**src/rtl/vc_input_buffer.sv**
```systemverilog
// vc_input_buffer: per-VC input FIFOs with XY routing, wormhole locking and output steering
package ravenoc_pkg;
  localparam int NumVirtChn = 2;
  localparam int VcWidth = 1;
  localparam int XWidth = 2;
  localparam int YWidth = 2;
  localparam int PktWidth = 8;
  typedef enum logic {ZeroLowPrior, ZeroHighPrior} priority_t;
  localparam priority_t HighPriority = ZeroLowPrior;
  typedef enum logic [1:0] {HEAD_FLIT, BODY_FLIT, TAIL_FLIT} flit_type_t;
  typedef struct packed {
    flit_type_t type_f;
    logic [XWidth-1:0] x_dest;
    logic [YWidth-1:0] y_dest;
    logic [PktWidth-1:0] pkt_size;
  } s_flit_data_t;
  typedef struct packed {
    logic valid;
    logic [VcWidth-1:0] vc_id;
    s_flit_data_t fdata;
  } s_flit_req_t;
  typedef struct packed {
    logic ready;
  } s_flit_resp_t;
endpackage

module vc_input_buffer
  import ravenoc_pkg::*;
#(
  parameter int ROUTER_X = 0,
  parameter int ROUTER_Y = 0,
  parameter int IN_DIR = 3,
  parameter int FIFO_DEPTH = 4
) (
  input  logic              clk,
  input  logic              arst,
  input  s_flit_req_t       fin_req_i,
  output s_flit_resp_t      fin_resp_o,
  output s_flit_req_t [3:0] fout_req_o,
  input  s_flit_resp_t [3:0] fout_resp_i,
  output logic              err_o
);
  localparam int PtrW = $clog2(FIFO_DEPTH);
  localparam int CntW = PtrW + 1;
  localparam logic [2:0] DirLocal = 3'd0;
  localparam logic [2:0] DirNorth = 3'd1;
  localparam logic [2:0] DirSouth = 3'd2;
  localparam logic [2:0] DirWest = 3'd3;
  localparam logic [2:0] DirEast = 3'd4;
  localparam logic [2:0] InDir = 3'(IN_DIR);
  localparam logic [XWidth-1:0] RouterX = XWidth'(ROUTER_X);
  localparam logic [YWidth-1:0] RouterY = YWidth'(ROUTER_Y);
  localparam logic [CntW-1:0] Full = CntW'(FIFO_DEPTH);
  typedef enum logic {IDLE, BUSY} vc_state_t;
  s_flit_data_t mem [NumVirtChn][FIFO_DEPTH];
  logic [NumVirtChn-1:0][PtrW-1:0] wptr, rptr;
  logic [NumVirtChn-1:0][CntW-1:0] cnt;
  logic [NumVirtChn-1:0] push, pop, non_empty;
  vc_state_t state [NumVirtChn];
  vc_state_t state_nx [NumVirtChn];
  logic [2:0] dir_q [NumVirtChn];
  logic [2:0] dir_nx [NumVirtChn];
  logic hold_vld;
  logic [VcWidth-1:0] hold_vc, pick_vc, sel_vc;
  s_flit_data_t head;
  logic [2:0] xy_dir, dir;
  logic [1:0] idx;
  logic any_vld, is_idle, illegal, drop, present, accept;
  // Upstream ready reflects only the addressed FIFO's pre-pop occupancy
  always_comb begin
    fin_resp_o.ready = cnt[fin_req_i.vc_id] != Full;
    for (int v = 0; v < NumVirtChn; v++) begin
      push[v] = fin_req_i.valid && fin_resp_o.ready && fin_req_i.vc_id == VcWidth'(v);
      non_empty[v] = cnt[v] != '0;
    end
  end
  // Priority pick among non-empty VCs; the last match in scan order wins
  always_comb begin
    pick_vc = '0;
    for (int v = 0; v < NumVirtChn; v++) begin
      if (HighPriority == ZeroLowPrior && non_empty[v]) pick_vc = VcWidth'(v);
      if (HighPriority != ZeroLowPrior && non_empty[NumVirtChn-1-v]) pick_vc = VcWidth'(NumVirtChn-1-v);
    end
  end
  // Route the selected head: held choice wins over a fresh pick until accepted
  always_comb begin
    sel_vc = hold_vld ? hold_vc : pick_vc;
    any_vld = non_empty[sel_vc];
    head = mem[sel_vc][rptr[sel_vc]];
    xy_dir = head.x_dest > RouterX ? DirEast :
             head.x_dest < RouterX ? DirWest :
             head.y_dest > RouterY ? DirSouth :
             head.y_dest < RouterY ? DirNorth : DirLocal;
    is_idle = state[sel_vc] == IDLE;
    dir = is_idle ? xy_dir : dir_q[sel_vc];
    idx = dir < InDir ? dir[1:0] : 2'(dir - 3'd1);
    illegal = any_vld && is_idle && head.type_f == HEAD_FLIT && dir == InDir;
    drop = any_vld && is_idle && (head.type_f != HEAD_FLIT || dir == InDir);
    present = any_vld && !drop;
    accept = present && fout_resp_i[idx].ready;
    for (int v = 0; v < NumVirtChn; v++) pop[v] = (drop || accept) && sel_vc == VcWidth'(v);
  end
  // Drive exactly one output module with the selected flit
  always_comb begin
    fout_req_o = '0;
    if (present) fout_req_o[idx] = '{valid: 1'b1, vc_id: sel_vc, fdata: head};
  end
  // Per-VC wormhole state register
  always_ff @(posedge clk) begin
    for (int v = 0; v < NumVirtChn; v++) begin
      state[v] <= arst ? IDLE : state_nx[v];
      dir_q[v] <= arst ? 3'd0 : dir_nx[v];
    end
  end
  // Accepted multi-flit heads lock the direction; tails release it
  always_comb begin
    for (int v = 0; v < NumVirtChn; v++) begin
      state_nx[v] = state[v];
      dir_nx[v] = dir_q[v];
      if (accept && sel_vc == VcWidth'(v)) begin
        if (state[v] == IDLE && head.type_f == HEAD_FLIT && head.pkt_size != '0) begin
          state_nx[v] = BUSY;
          dir_nx[v] = dir;
        end
        if (state[v] == BUSY && head.type_f == TAIL_FLIT) state_nx[v] = IDLE;
      end
    end
  end
  // FIFO storage; contents need no reset since counts gate visibility
  always_ff @(posedge clk) begin
    for (int v = 0; v < NumVirtChn; v++)
      if (push[v]) mem[v][wptr[v]] <= fin_req_i.fdata;
  end
  // FIFO pointers and occupancy
  always_ff @(posedge clk) begin
    if (arst) begin
      wptr <= '0;
      rptr <= '0;
      cnt <= '0;
    end else begin
      for (int v = 0; v < NumVirtChn; v++) begin
        if (push[v]) wptr[v] <= wptr[v] + PtrW'(1);
        if (pop[v]) rptr[v] <= rptr[v] + PtrW'(1);
        cnt[v] <= cnt[v] + CntW'(push[v]) - CntW'(pop[v]);
      end
    end
  end
  // Selection hold while a presented flit is stalled, and the drop error pulse
  always_ff @(posedge clk) begin
    if (arst) begin
      hold_vld <= 1'b0;
      hold_vc <= '0;
      err_o <= 1'b0;
    end else begin
      hold_vld <= present && !accept;
      hold_vc <= sel_vc;
      err_o <= illegal;
    end
  end
endmodule

```
**config.mk**
```make
export PLATFORM = asap7
export DESIGN_NAME = vc_input_buffer
export DESIGN_NICKNAME = d
export VERILOG_FILES = /design/src/rtl/vc_input_buffer.sv
export SDC_FILE = /design/constraint.sdc
export NUM_CORES = 1
export LEC_CHECK = 0
export BUFFER_PORTS_ARGS = -buffer_cell BUFx2_ASAP7_75t_R
export CAP_MARGIN = 20
export CORE_MARGIN = 1.2
export CORE_UTILIZATION = 45
export CORNER = TC
export CTS_CLUSTER_DIAMETER = 20
export DETAILED_ROUTE_END_ITERATION = 8
export GPL_TIMING_DRIVEN = 0
export PLACE_DENSITY = 0.69
export REMOVE_ABC_BUFFERS = 1
export SYNTH_ARGS = -nofsm -noshare
export SYNTH_HDL_FRONTEND = slang
export SYNTH_SLANG_ARGS = --single-unit
```
**constraint.sdc**
```tcl
# times in ps, capacitances in fF
create_clock -name clk -period 490 [get_ports clk]
set_input_delay 24.5 -clock clk [delete_from_list [all_inputs] [get_ports clk]]
set_output_delay 24.5 -clock clk [all_outputs]
set_load 5 [all_outputs]
```
==> results.json, run 1 <==
{
  "maximum_number_of_pins_on_one_net_before_global_route_repair": 35,
  "worstRegToRegCells": 16,
  "critPathArrivalTime_ps": 611,
  "n_antenna_cell": 0,
  "critPathTopFamily": "simple AND/OR/NAND/NOR gates",
  "num_vias": 7869,
  "post-layout-total-power_uw": 2650,
  "timing.critical_path.fanout_max": 7,
  "yosys-top-cells-area": "DFFHQNx1, AO21x1, NOR2x1",
  "synthTopCellsByCount": "DFFHQNx1, AO21x1, NOR2x1, AND2x2, NAND2x1",
  "seq_area_frac_synth_pct": 38.8,
  "max_cap_viol_count": 0,
  "place_ws_ps": -310,
  "vdd_drop_max_mv": 9.92,
  "initial_utilization_pct": 45.9,
  "post-place-cells": 967,
  "layout.area.seq_sq_um": 39.7,
  "share_clk_of_total_power_pct": 13.5,
  "timing.hold.worst.start": "fin_req_i[0]",
  "pwrdens_nw_per_um2": 20600,
  "p_sw_share_pct": 38.2,
  "max_transition_viols_final": 0,
  "start_kind": "register",
  "horizontal_die_dimension_microns": 17.5,
  "seqPwrFrac_pct": 23.0,
  "detail_route.first_pass.iterations": 4,
  "switching_power_uw": 1010,
  "maxClockFrequency_mhz": 1860,
  "yosys_register_bits": 136,
  "totalNegativeSetupSlack_ps": -1868,
  "wl_m4_microns": 253,
  "finalHoldViolations": 0,
  "setup.worst_path.class": "register to register",
  "fp.coreArea_sq_um": 223,
  "class_of_the_most_critical_hold_timing_path": "primary input to register",
  "cts_tree": "built",
  "cts_root_buffer": "BUFx4",
  "yosys.area.top_type_share_pct": 38.8,
  "floorplan.rows": 55,
  "multi_input_area_sq_um": 59.2,
  "synth-warning-count": 1,
  "slew_headroom_pct": 7.98,
  "fp.dieArea_sq_um": 305,
  "synthFlopType": "DFFHQNx1",
  "cp.required_ps": 564,
  "synth_area_leader_cell": "DFFHQNx1",
  "count_of_boundary_i_o_pins": 88,
  "number_of_buffers_added_by_the_clock_tree_synthesis_step": 17,
  "power_frac_comb_pct": 63.5,
  "track_usage_pct": 9.74,
  "die_height_microns": 17.5,
  "portBuffers": 86,
  "global_route.overflow_total": 0,
  "min_period_ps": 537,
  "cts.reportedPaths.clkPinSlew_ps": 16,
  "rsz_0062_raised_after_global_routing": "true",
  "fillCellCount": 1179,
  "drt_iter0_drc": 171,
  "crit-reg2reg-capture": "cnt[5]$_SDFF_PP0_",
  "finalClockSkew_ps": 7.01,
  "cp_slowest_stage_delay_ps": 58,
  "drc_errors": 0,
  "synth.avg_cell_area_sq_um": 0.124,
  "reg2reg_setup_slack_ps": -47,
  "post_synth_instance_area_sq_um": 102,
  "wirelength_m2_microns": 947,
  "timing.critical_path.to_type": "register",
  "layout_setup_ws_ps": -47.2,
  "worstHoldPathCells": 4,
  "final_net_count": 996,
  "route.detailed.wl_per_inst_microns": 2.27,
  "final-setup-viol-count": 67,
  "clock_path_buffers": 2,
  "grt_first_pass_wirelength_mm": 3.70,
  "clock_latency_of_the_later_clocked_register_in_the_worst_skew_pair_ps": 85,
  "final_min_period_over_clock_period_pct": 110,
  "gpl_congestion": 0.553,
  "m3_length_mm": 1.22,
  "cts_htree_levels": 4,
  "clkSinkCount": 136,
  "result_of_the_run": "finished, violations left",
  "area_growth_syn_to_layout_pct": 25.8,
  "postSynth.asyncResetShare_pct": 0,
  "vias_per_cell": 7.19,
  "power.static_leakage_uw": 0.130,
  "reg2reg_from": "cnt[3]$_SDFF_PP0_",
  "post_route_ant_nets": 0,
  "yosysMostFrequentCell": "DFFHQNx1",
  "path_cells": "AND4x2 -> AOI21x1 -> BUFx10 -> BUFx6f -> OR3x1 -> AND2x2 -> OR3x1 -> OAI21x1 -> AO32x1 -> OA31x2 -> OR2x2 -> AOI21x1 -> FAx1 -> XNOR2x2 -> XNOR2x2 -> AND2x2",
  "postSynthCellCount": 825,
  "holdPathEnd": "mem[0][0]$_DFFE_PP_",
  "failing_checks": "setup timing",
  "critical-path-slowest-cell": "DFFHQNx1",
  "layout-drive-gt1-share_pct": 44.9,
  "postRouteWirelength_mm": 2.48,
  "vias_in_the_first_global_route": 6975,
  "critPathBufInv": 2,
  "detailed_place_hpwl_mm": 1.40,
  "worst_slew_pin_slew_ps": 294,
  "synth_cell_types": 33,
  "cell_internal_pwr_uw": 1640,
  "final_cell_count_no_fill": 1094
}
kinds of logic (layout without fill, tap and decap cells):
kind of cell	after synthesis	after routing	synth area share (%)
AO/OA/AOI/OAI	221	224	22.2
XOR/XNOR	12	12	1.88
adder cells (fa/ha/maj)	2	2	0.399
buffers and inverters	106	260	6.40
flip-flops	136	136	38.8
other	1	1	0.0428
AND/OR/NAND/NOR	347	349	30.3
what timing repair did:
action / in CTS / in global routing
setup buffers: 53 / 7
pin swaps: 25 / 34
endpoints found under the hold margin: 119 / 0
resized for setup: 154 / 41
hold buffers: 31 / 0
gates cloned: 4 / 2
endpoints found under the setup margin: 83 / 74
worst max path at each step:
stage	start	end	cells after the start
floorplan	rptr[0]$_SDFFE_PP0P_	cnt[5]$_SDFF_PP0_	13
CTS	cnt[3]$_SDFF_PP0_	cnt[2]$_SDFF_PP0_	15
global placement	rptr[0]$_SDFFE_PP0P_	cnt[5]$_SDFF_PP0_	13
finish	cnt[3]$_SDFF_PP0_	cnt[5]$_SDFF_PP0_	16
global route	cnt[3]$_SDFF_PP0_	cnt[5]$_SDFF_PP0_	15
detailed placement	rptr[0]$_SDFFE_PP0P_	cnt[2]$_SDFF_PP0_	13
through the flow:
stage,instance area [sq um],utilization [%],hold WS (ps)
2_1_floorplan,97.8,-,19.2
3_3_place_gp,107,48.1,57.1
3_5_place_dp,108,48.4,56.5
4_1_cts,126,56.7,5.33
5_1_grt,129,57.7,4.86
6_report,129,57.7,7.23
registers in the layout, indices dropped and copies added, names as in the netlist:
| register | flops |
|---|---|
| cnt | 6 |
| wptr | 4 |
| hold_vc | 1 |
| mem | 112 |
| hold_vld | 1 |
| rptr | 4 |
| state | 2 |
| dir_q | 6 |
layer usage:
layer	up-vias	share of wire (%)	global-route usage (%)
M6	0	0	0
M4	68	10	2.40
M3	463	49	19.9
M5	0	2.4	2.42
M2	4280	38	22.7
M1	3058	-	-
M7	-	0	0
power groups by stage:
stage | Combinational (uW) | Clock (uW) | Sequential, uW
finish | 1680 | 359 | 611
global route | 1750 | 371 | 617
CTS | 1560 | 361 | 611
detailed placement | 1190 | 0 | 632
global placement | 1170 | 0 | 632
floorplan | 968 | 0 | 620
layout by cell type (no fill, tap or decap), types with 45 or more instances in the layout:
master	count
AND2x2	45
OR3x1	46
NOR2x1	76
BUFx3	64
INVx1	46
OA21x2	60
NAND2x1	69
AO21x1	97
BUFx6f	48
BUFx2	66
DFFHQNx1	133
area by class of cell:
cell class,count,share of cell area [%]
clock buffers,29,4.31
multi-input cells,587,46.1
flip-flops and latches,136,30.9
repair buffers,180,14.2
inverters,49,1.93
well taps,110,2.49
tie cells,1,0.0340
clock inverters,2,0.136
worst register-to-register path, stage delays in order, from the launching register on:
cell      delay [ps]
DFFHQNx1          58
AND4x2            51
AOI21x1           22
BUFx10            32
BUFx6f            21
OR3x1             34
AND2x2            26
OR3x1             33
OAI21x1           13
AO32x1            38
OA31x2            42
OR2x2             26
AOI21x1           15
FAx1              29
XNOR2x2           42
XNOR2x2           28
AND2x2            19
(Power assumes the default switching activity.)
==> inputs of run 2 (changes only) <==
--- a/config.mk
+++ b/config.mk
@@ -7,6 +7,7 @@
 export LEC_CHECK = 0
 export BUFFER_PORTS_ARGS = -buffer_cell BUFx2_ASAP7_75t_R
 export CAP_MARGIN = 20
+export CORE_ASPECT_RATIO = 0.7
 export CORE_MARGIN = 1.2
 export CORE_UTILIZATION = 45
 export CORNER = TC
==> results.json, run 2 (synthesis results as in run 1) <==
{
  "result_of_the_run": "finished, violations left",
  "failing_checks": "setup timing",
  "die_height_microns": 15.0,
  "worstHoldPathCells": 4,
  "pwrdens_nw_per_um2": 20300,
  "vias_in_the_first_global_route": 6885,
  "final_common_cell": "DFFHQNx1",
  "final_net_count": 1000,
  "n_antenna_cell": 0,
  "rsz_0062_raised_after_global_routing": "true",
  "grt_first_pass_wirelength_mm": 3.78,
  "global_route.overflow_total": 0,
  "groute.layer.m4.usage_pct": 3.26,
  "cts_tree": "built",
  "layout-drive-gt1-share_pct": 45.0,
  "portBuffers": 86,
  "class_of_the_most_critical_hold_timing_path": "primary input to register",
  "drc_errors": 0,
  "maximum_number_of_pins_on_one_net_before_global_route_repair": 35,
  "num_vias": 7927,
  "layout.area.seq_sq_um": 39.7,
  "layout.cells.most_common_list": "DFFHQNx1, AO21x1, NOR2x1, NAND2x1, BUFx6f",
  "worstRegToRegCells": 16,
  "gpl_congestion": 0.527,
  "setup.worst_path.class": "register to register",
  "count_of_boundary_i_o_pins": 88,
  "fp.coreArea_sq_um": 223,
  "number_of_buffers_added_by_the_clock_tree_synthesis_step": 17,
  "finalHoldViolations": 0,
  "slew_headroom_pct": 7.63,
  "power.static_leakage_uw": 0.133,
  "clock_latency_of_the_later_clocked_register_in_the_worst_skew_pair_ps": 85,
  "fillCellCount": 1081,
  "start_kind": "register",
  "reg2reg_setup_slack_ps": -56,
  "cts_htree_levels": 4,
  "clock_path_buffers": 2,
  "max_transition_viols_final": 0,
  "floorplan.rows": 46,
  "final-setup-viol-count": 73,
  "area_growth_syn_to_layout_pct": 25.7,
  "clkSinkCount": 136,
  "detail_route.first_pass.iterations": 3,
  "vias_per_cell": 7.34,
  "cts.reportedPaths.clkPinSlew_ps": 16,
  "horizontal_die_dimension_microns": 20.4,
  "cts_root_buffer": "BUFx4",
  "flip_flop_count_of_the_largest_register_all_copies_and_words_added": 112,
  "multi_input_area_sq_um": 59.4,
  "max_cap_viol_count": 0,
  "groute.layer.m2.usage_pct": 24.6,
  "totalNegativeSetupSlack_ps": -2545,
  "maxClockFrequency_mhz": 1830,
  "vdd_drop_max_mv": 6.29,
  "finalClockSkew_ps": 4.96,
  "track_usage_pct": 9.97,
  "critPathArrivalTime_ps": 617,
  "final_min_period_over_clock_period_pct": 111,
  "postRouteWirelength_mm": 2.53,
  "route.detailed.wl_per_inst_microns": 2.34,
  "timing.critical_path.fanout_max": 6,
  "worst_slew_pin_slew_ps": 296,
  "holdPathEnd": "mem[1][54]$_DFFE_PP_",
  "post_route_ant_nets": 0,
  "detailed_place_hpwl_mm": 1.41,
  "crit-reg2reg-capture": "cnt[2]$_SDFF_PP0_",
  "grt-busiest-layer": "M2",
  "layout_setup_ws_ps": -55.9,
  "drt_iter0_drc": 130,
  "m3_usage_pct": 18.5,
  "min_period_ps": 546,
  "initial_utilization_pct": 45.9,
  "fp.dieArea_sq_um": 306,
  "cp.required_ps": 561,
  "reg2reg_from": "hold_vld$_SDFF_PP0_",
  "timing.hold.worst.start": "fin_req_i[12]",
  "timing.critical_path.to_type": "register",
  "place_ws_ps": -297
}
==> run 2: cell types whose count changed in the layout (fill, tap and decap cells not counted), sizes merged <==
cell	change
BUF	+1
AO21	-1
INV	+4
==> run 2: worst max-delay path by stage <==
stage,cells past startpoint,startpoint,slack (ps),endpoint
5_1_grt,16,hold_vld$_SDFF_PP0_,-73,cnt[2]$_SDFF_PP0_
2_1_floorplan,13,rptr[0]$_SDFFE_PP0P_,-181,cnt[5]$_SDFF_PP0_
6_report,16,hold_vld$_SDFF_PP0_,-56,cnt[2]$_SDFF_PP0_
4_1_cts,16,hold_vld$_SDFF_PP0_,-51,cnt[5]$_SDFF_PP0_
3_5_place_dp,13,rptr[0]$_SDFFE_PP0P_,-297,cnt[2]$_SDFF_PP0_
3_3_place_gp,14,rptr[2]$_SDFFE_PP0P_,-300,cnt[2]$_SDFF_PP0_
==> run 2: routing by layer <==
layer	wire, microns	vias to the layer above
M4	302	80
M1	-	3065
M7	0	-
M3	1160	528
M6	0	0
M5	60	0
M2	1010	4254
==> run 2: final cells by class <==
type	instances	area share (%)
multi-input combinational	586	46.2
sequential	136	30.9
tap	92	2.09
timing repair buffer	185	15.2
tie	1	0.0340
clock inverter	6	0.386
inverter	49	1.93
clock buffer	25	3.21
==> run 2: worst max-delay path, stage by stage, from the launching register on <==
cell and delay, ps:
DFFHQNx1 56, AND4x2 46, BUFx3 24, AO21x2 26, BUFx6f 23, AO21x1 24, AND3x1 29, AO221x2 41
AND3x1 27, OA211x2 36, OA31x2 42, OR2x2 24, AOI21x1 11, FAx1 26, XNOR2x2 43, XNOR2x2 28
AND2x2 19
==> run 2: power by group <==
group	total [uW]	switching [uW]	internal, uW
sequential	610	85.0	525
combinational	1690	818	874
clock	302	132	171
total	2600	1030	1570
==> run 2: what timing repair did <==
item	CTS	global route
pin swaps	32	36
cloned	5	0
gates resized for setup	201	46
endpoints found under the setup margin	83	75
hold buffers	31	0
hold endpoints to repair	119	0
setup buffers	63	8
==> run 2: metrics by stage <==
stage               total power (uW)  utilization (%)  hold WS, ps  cell area, sq um  std cells
floorplan                       1590                -         19.2              97.8        768
global placement                1810             48.0         55.8               107        946
detailed placement              1820             48.3         56.5               107        949
CTS                             2540             56.8         5.32               126       1077
global route                    2680             57.7         4.68               129       1080
finish                          2600             57.7         7.46               129       1080
==> inputs of run 3 (changes only) <==
--- a/config.mk
+++ b/config.mk
@@ -15,7 +15,9 @@
 export DETAILED_ROUTE_END_ITERATION = 8
 export GPL_TIMING_DRIVEN = 0
 export PLACE_DENSITY = 0.69
+export RECOVER_POWER = 50
 export REMOVE_ABC_BUFFERS = 1
+export SLEW_MARGIN = 20
 export SYNTH_ARGS = -nofsm -noshare
 export SYNTH_HDL_FRONTEND = slang
 export SYNTH_SLANG_ARGS = --single-unit
==> results.json, run 3 (synthesis results as in run 1) <==
{
  "result_of_the_run": "finished, violations left",
  "failing_checks": "setup timing",
  "placed_cell_areas_sq_um": 110,
  "layout-drive-gt1-share_pct": 45.8,
  "num_vias": 7974,
  "cts.reportedPaths.clkPinSlew_ps": 15,
  "postRouteWirelength_mm": 2.56,
  "track_usage_pct": 9.92,
  "finalClockSkew_ps": 5.02,
  "max_cap_viol_count": 0,
  "switching_power_uw": 1010,
  "final_net_count": 1015,
  "n_antenna_cell": 0,
  "final_min_period_over_clock_period_pct": 109,
  "drc_errors": 0,
  "class_of_the_most_critical_hold_timing_path": "primary input to register",
  "p_sw_share_pct": 38.9,
  "count_of_boundary_i_o_pins": 88,
  "flip_flop_count_of_the_largest_register_all_copies_and_words_added": 112,
  "fp.coreArea_sq_um": 223,
  "reg2reg_from": "cnt[3]$_SDFF_PP0_",
  "post_route_ant_nets": 0,
  "worst_slew_pin_slew_ps": 124,
  "min_period_ps": 537,
  "start_kind": "register",
  "clock_latency_of_the_later_clocked_register_in_the_worst_skew_pair_ps": 85,
  "final_core_util_pct": 58.3,
  "post-layout-total-power_uw": 2610,
  "power.static_leakage_uw": 0.135,
  "layout_setup_ws_ps": -46.5,
  "global_route.overflow_total": 0,
  "initial_utilization_pct": 45.9,
  "maximum_number_of_pins_on_one_net_before_global_route_repair": 35,
  "slew_headroom_pct": 61.4,
  "clkSinkCount": 136,
  "die_height_microns": 15.0,
  "maxClockFrequency_mhz": 1860,
  "post-route-cell-area_sq_um": 130,
  "layout.cells.most_common_list": "DFFHQNx1, AO21x1, NOR2x1, BUFx6f, NAND2x1",
  "area_growth_syn_to_layout_pct": 27.1,
  "clock_path_buffers": 2,
  "final-setup-viol-count": 68,
  "vdd_drop_max_mv": 6.32,
  "critPathArrivalTime_ps": 512,
  "floorplan.rows": 46,
  "grt_first_pass_wirelength_mm": 3.76,
  "vias_in_the_first_global_route": 6780,
  "vias_per_cell": 7.28,
  "finalHoldViolations": 0,
  "fp.dieArea_sq_um": 306,
  "rsz_0062_raised_after_global_routing": "true",
  "number_of_buffers_added_by_the_clock_tree_synthesis_step": 17,
  "gpl_congestion": 0.527,
  "cp.required_ps": 466,
  "final_common_cell": "DFFHQNx1",
  "timing.hold.worst.start": "fin_req_i[8]",
  "detail_route.first_pass.iterations": 3,
  "cell_internal_pwr_uw": 1590,
  "power_frac_comb_pct": 63.4,
  "setup.worst_path.class": "register to output port",
  "share_clk_of_total_power_pct": 13.1,
  "cts_tree": "built",
  "cts_htree_levels": 4,
  "route.detailed.wl_per_inst_microns": 2.34,
  "seqPwrFrac_pct": 23.4,
  "horizontal_die_dimension_microns": 20.4,
  "timing.critical_path.fanout_max": 5,
  "cts_root_buffer": "BUFx4",
  "drt_iter0_drc": 163,
  "detailed_place_hpwl_mm": 1.55,
  "pwrdens_nw_per_um2": 20100,
  "max_transition_viols_final": 0,
  "portBuffers": 86,
  "timing.critical_path.to_type": "output port",
  "critical_path.startpoint": "cnt[3]$_SDFF_PP0_"
}
[run 3: cell count changes in the layout (fill, tap and decap cells not counted), sizes merged]
cell	before	now
INV	54	51
BUF	210	228
[run 3: power groups by stage]
stage | clock, uW | sequential [uW] | combinational, uW
2_1_floorplan | 0 | 620 | 968
3_3_place_gp | 0 | 632 | 1170
3_5_place_dp | 0 | 632 | 1200
4_1_cts | 343 | 611 | 1570
5_1_grt | 354 | 616 | 1710
6_report | 342 | 611 | 1650
[run 3: through the flow]
stage	hold slack (ps)	cells	setup TNS [ps]	setup WS, ps
5_1_grt	3.20	1095	-3404	-59.9
4_1_cts	4.33	1083	-2160	-42.9
2_1_floorplan	19.2	768	-6700	-181
3_3_place_gp	55.8	946	-17257	-300
6_report	6.50	1095	-2368	-46.5
3_5_place_dp	56.4	967	-11484	-229
[run 3: worst paths after layout]
check	to	slack [ps]	depth (start not counted)
min	mem[0][36]$_DFFE_PP_	6	4
max	fout_req_o[14]	-47	13
min reg2reg	dir_q[0][0]$_DFFE_PP_	61	2
max reg2reg	cnt[5]$_SDFF_PP0_	-44	15
[run 3: layer usage]
layer	GRT usage [%]	wire, microns	up-vias
M1	-	-	3094
M2	24.5	1040	4251
M3	18.8	1160	548
M4	2.71	291	81
M5	2.23	63	0
M6	0	0	0
M7	0	0	-
[run 3: area by class of cell]
cell class	instances	area, sq um
well taps	92	2.68
clock inverters	3	0.277
flip-flops and latches	136	39.7
fillers	1104	92.8
clock buffers	28	5.06
repair buffers	200	21.1
tie cells	1	0.0437
inverters	49	2.51
multi-input cells	586	58.5
[run 3: worst max-delay path, stage by stage, from the launching register on]
cell	delay, ps
DFFHQNx1	54
AND4x2	30
BUFx6f	22
AO21x2	36
BUFx6f	25
OA211x2	35
OR3x1	29
OA21x2	22
OA21x2	33
NOR2x2	19
AND5x2	44
BUFx6f	24
AND2x2	24
BUFx6f	19
[run 3: what timing repair did]
action                                  4_1_cts  5_1_grt
resized for setup                           137       56
setup buffers                                50       12
gates cloned                                  4        1
endpoints found under the setup margin       83       78
endpoints found under the hold margin       119        0
hold buffers                                 31        0
pin swaps                                    28       21
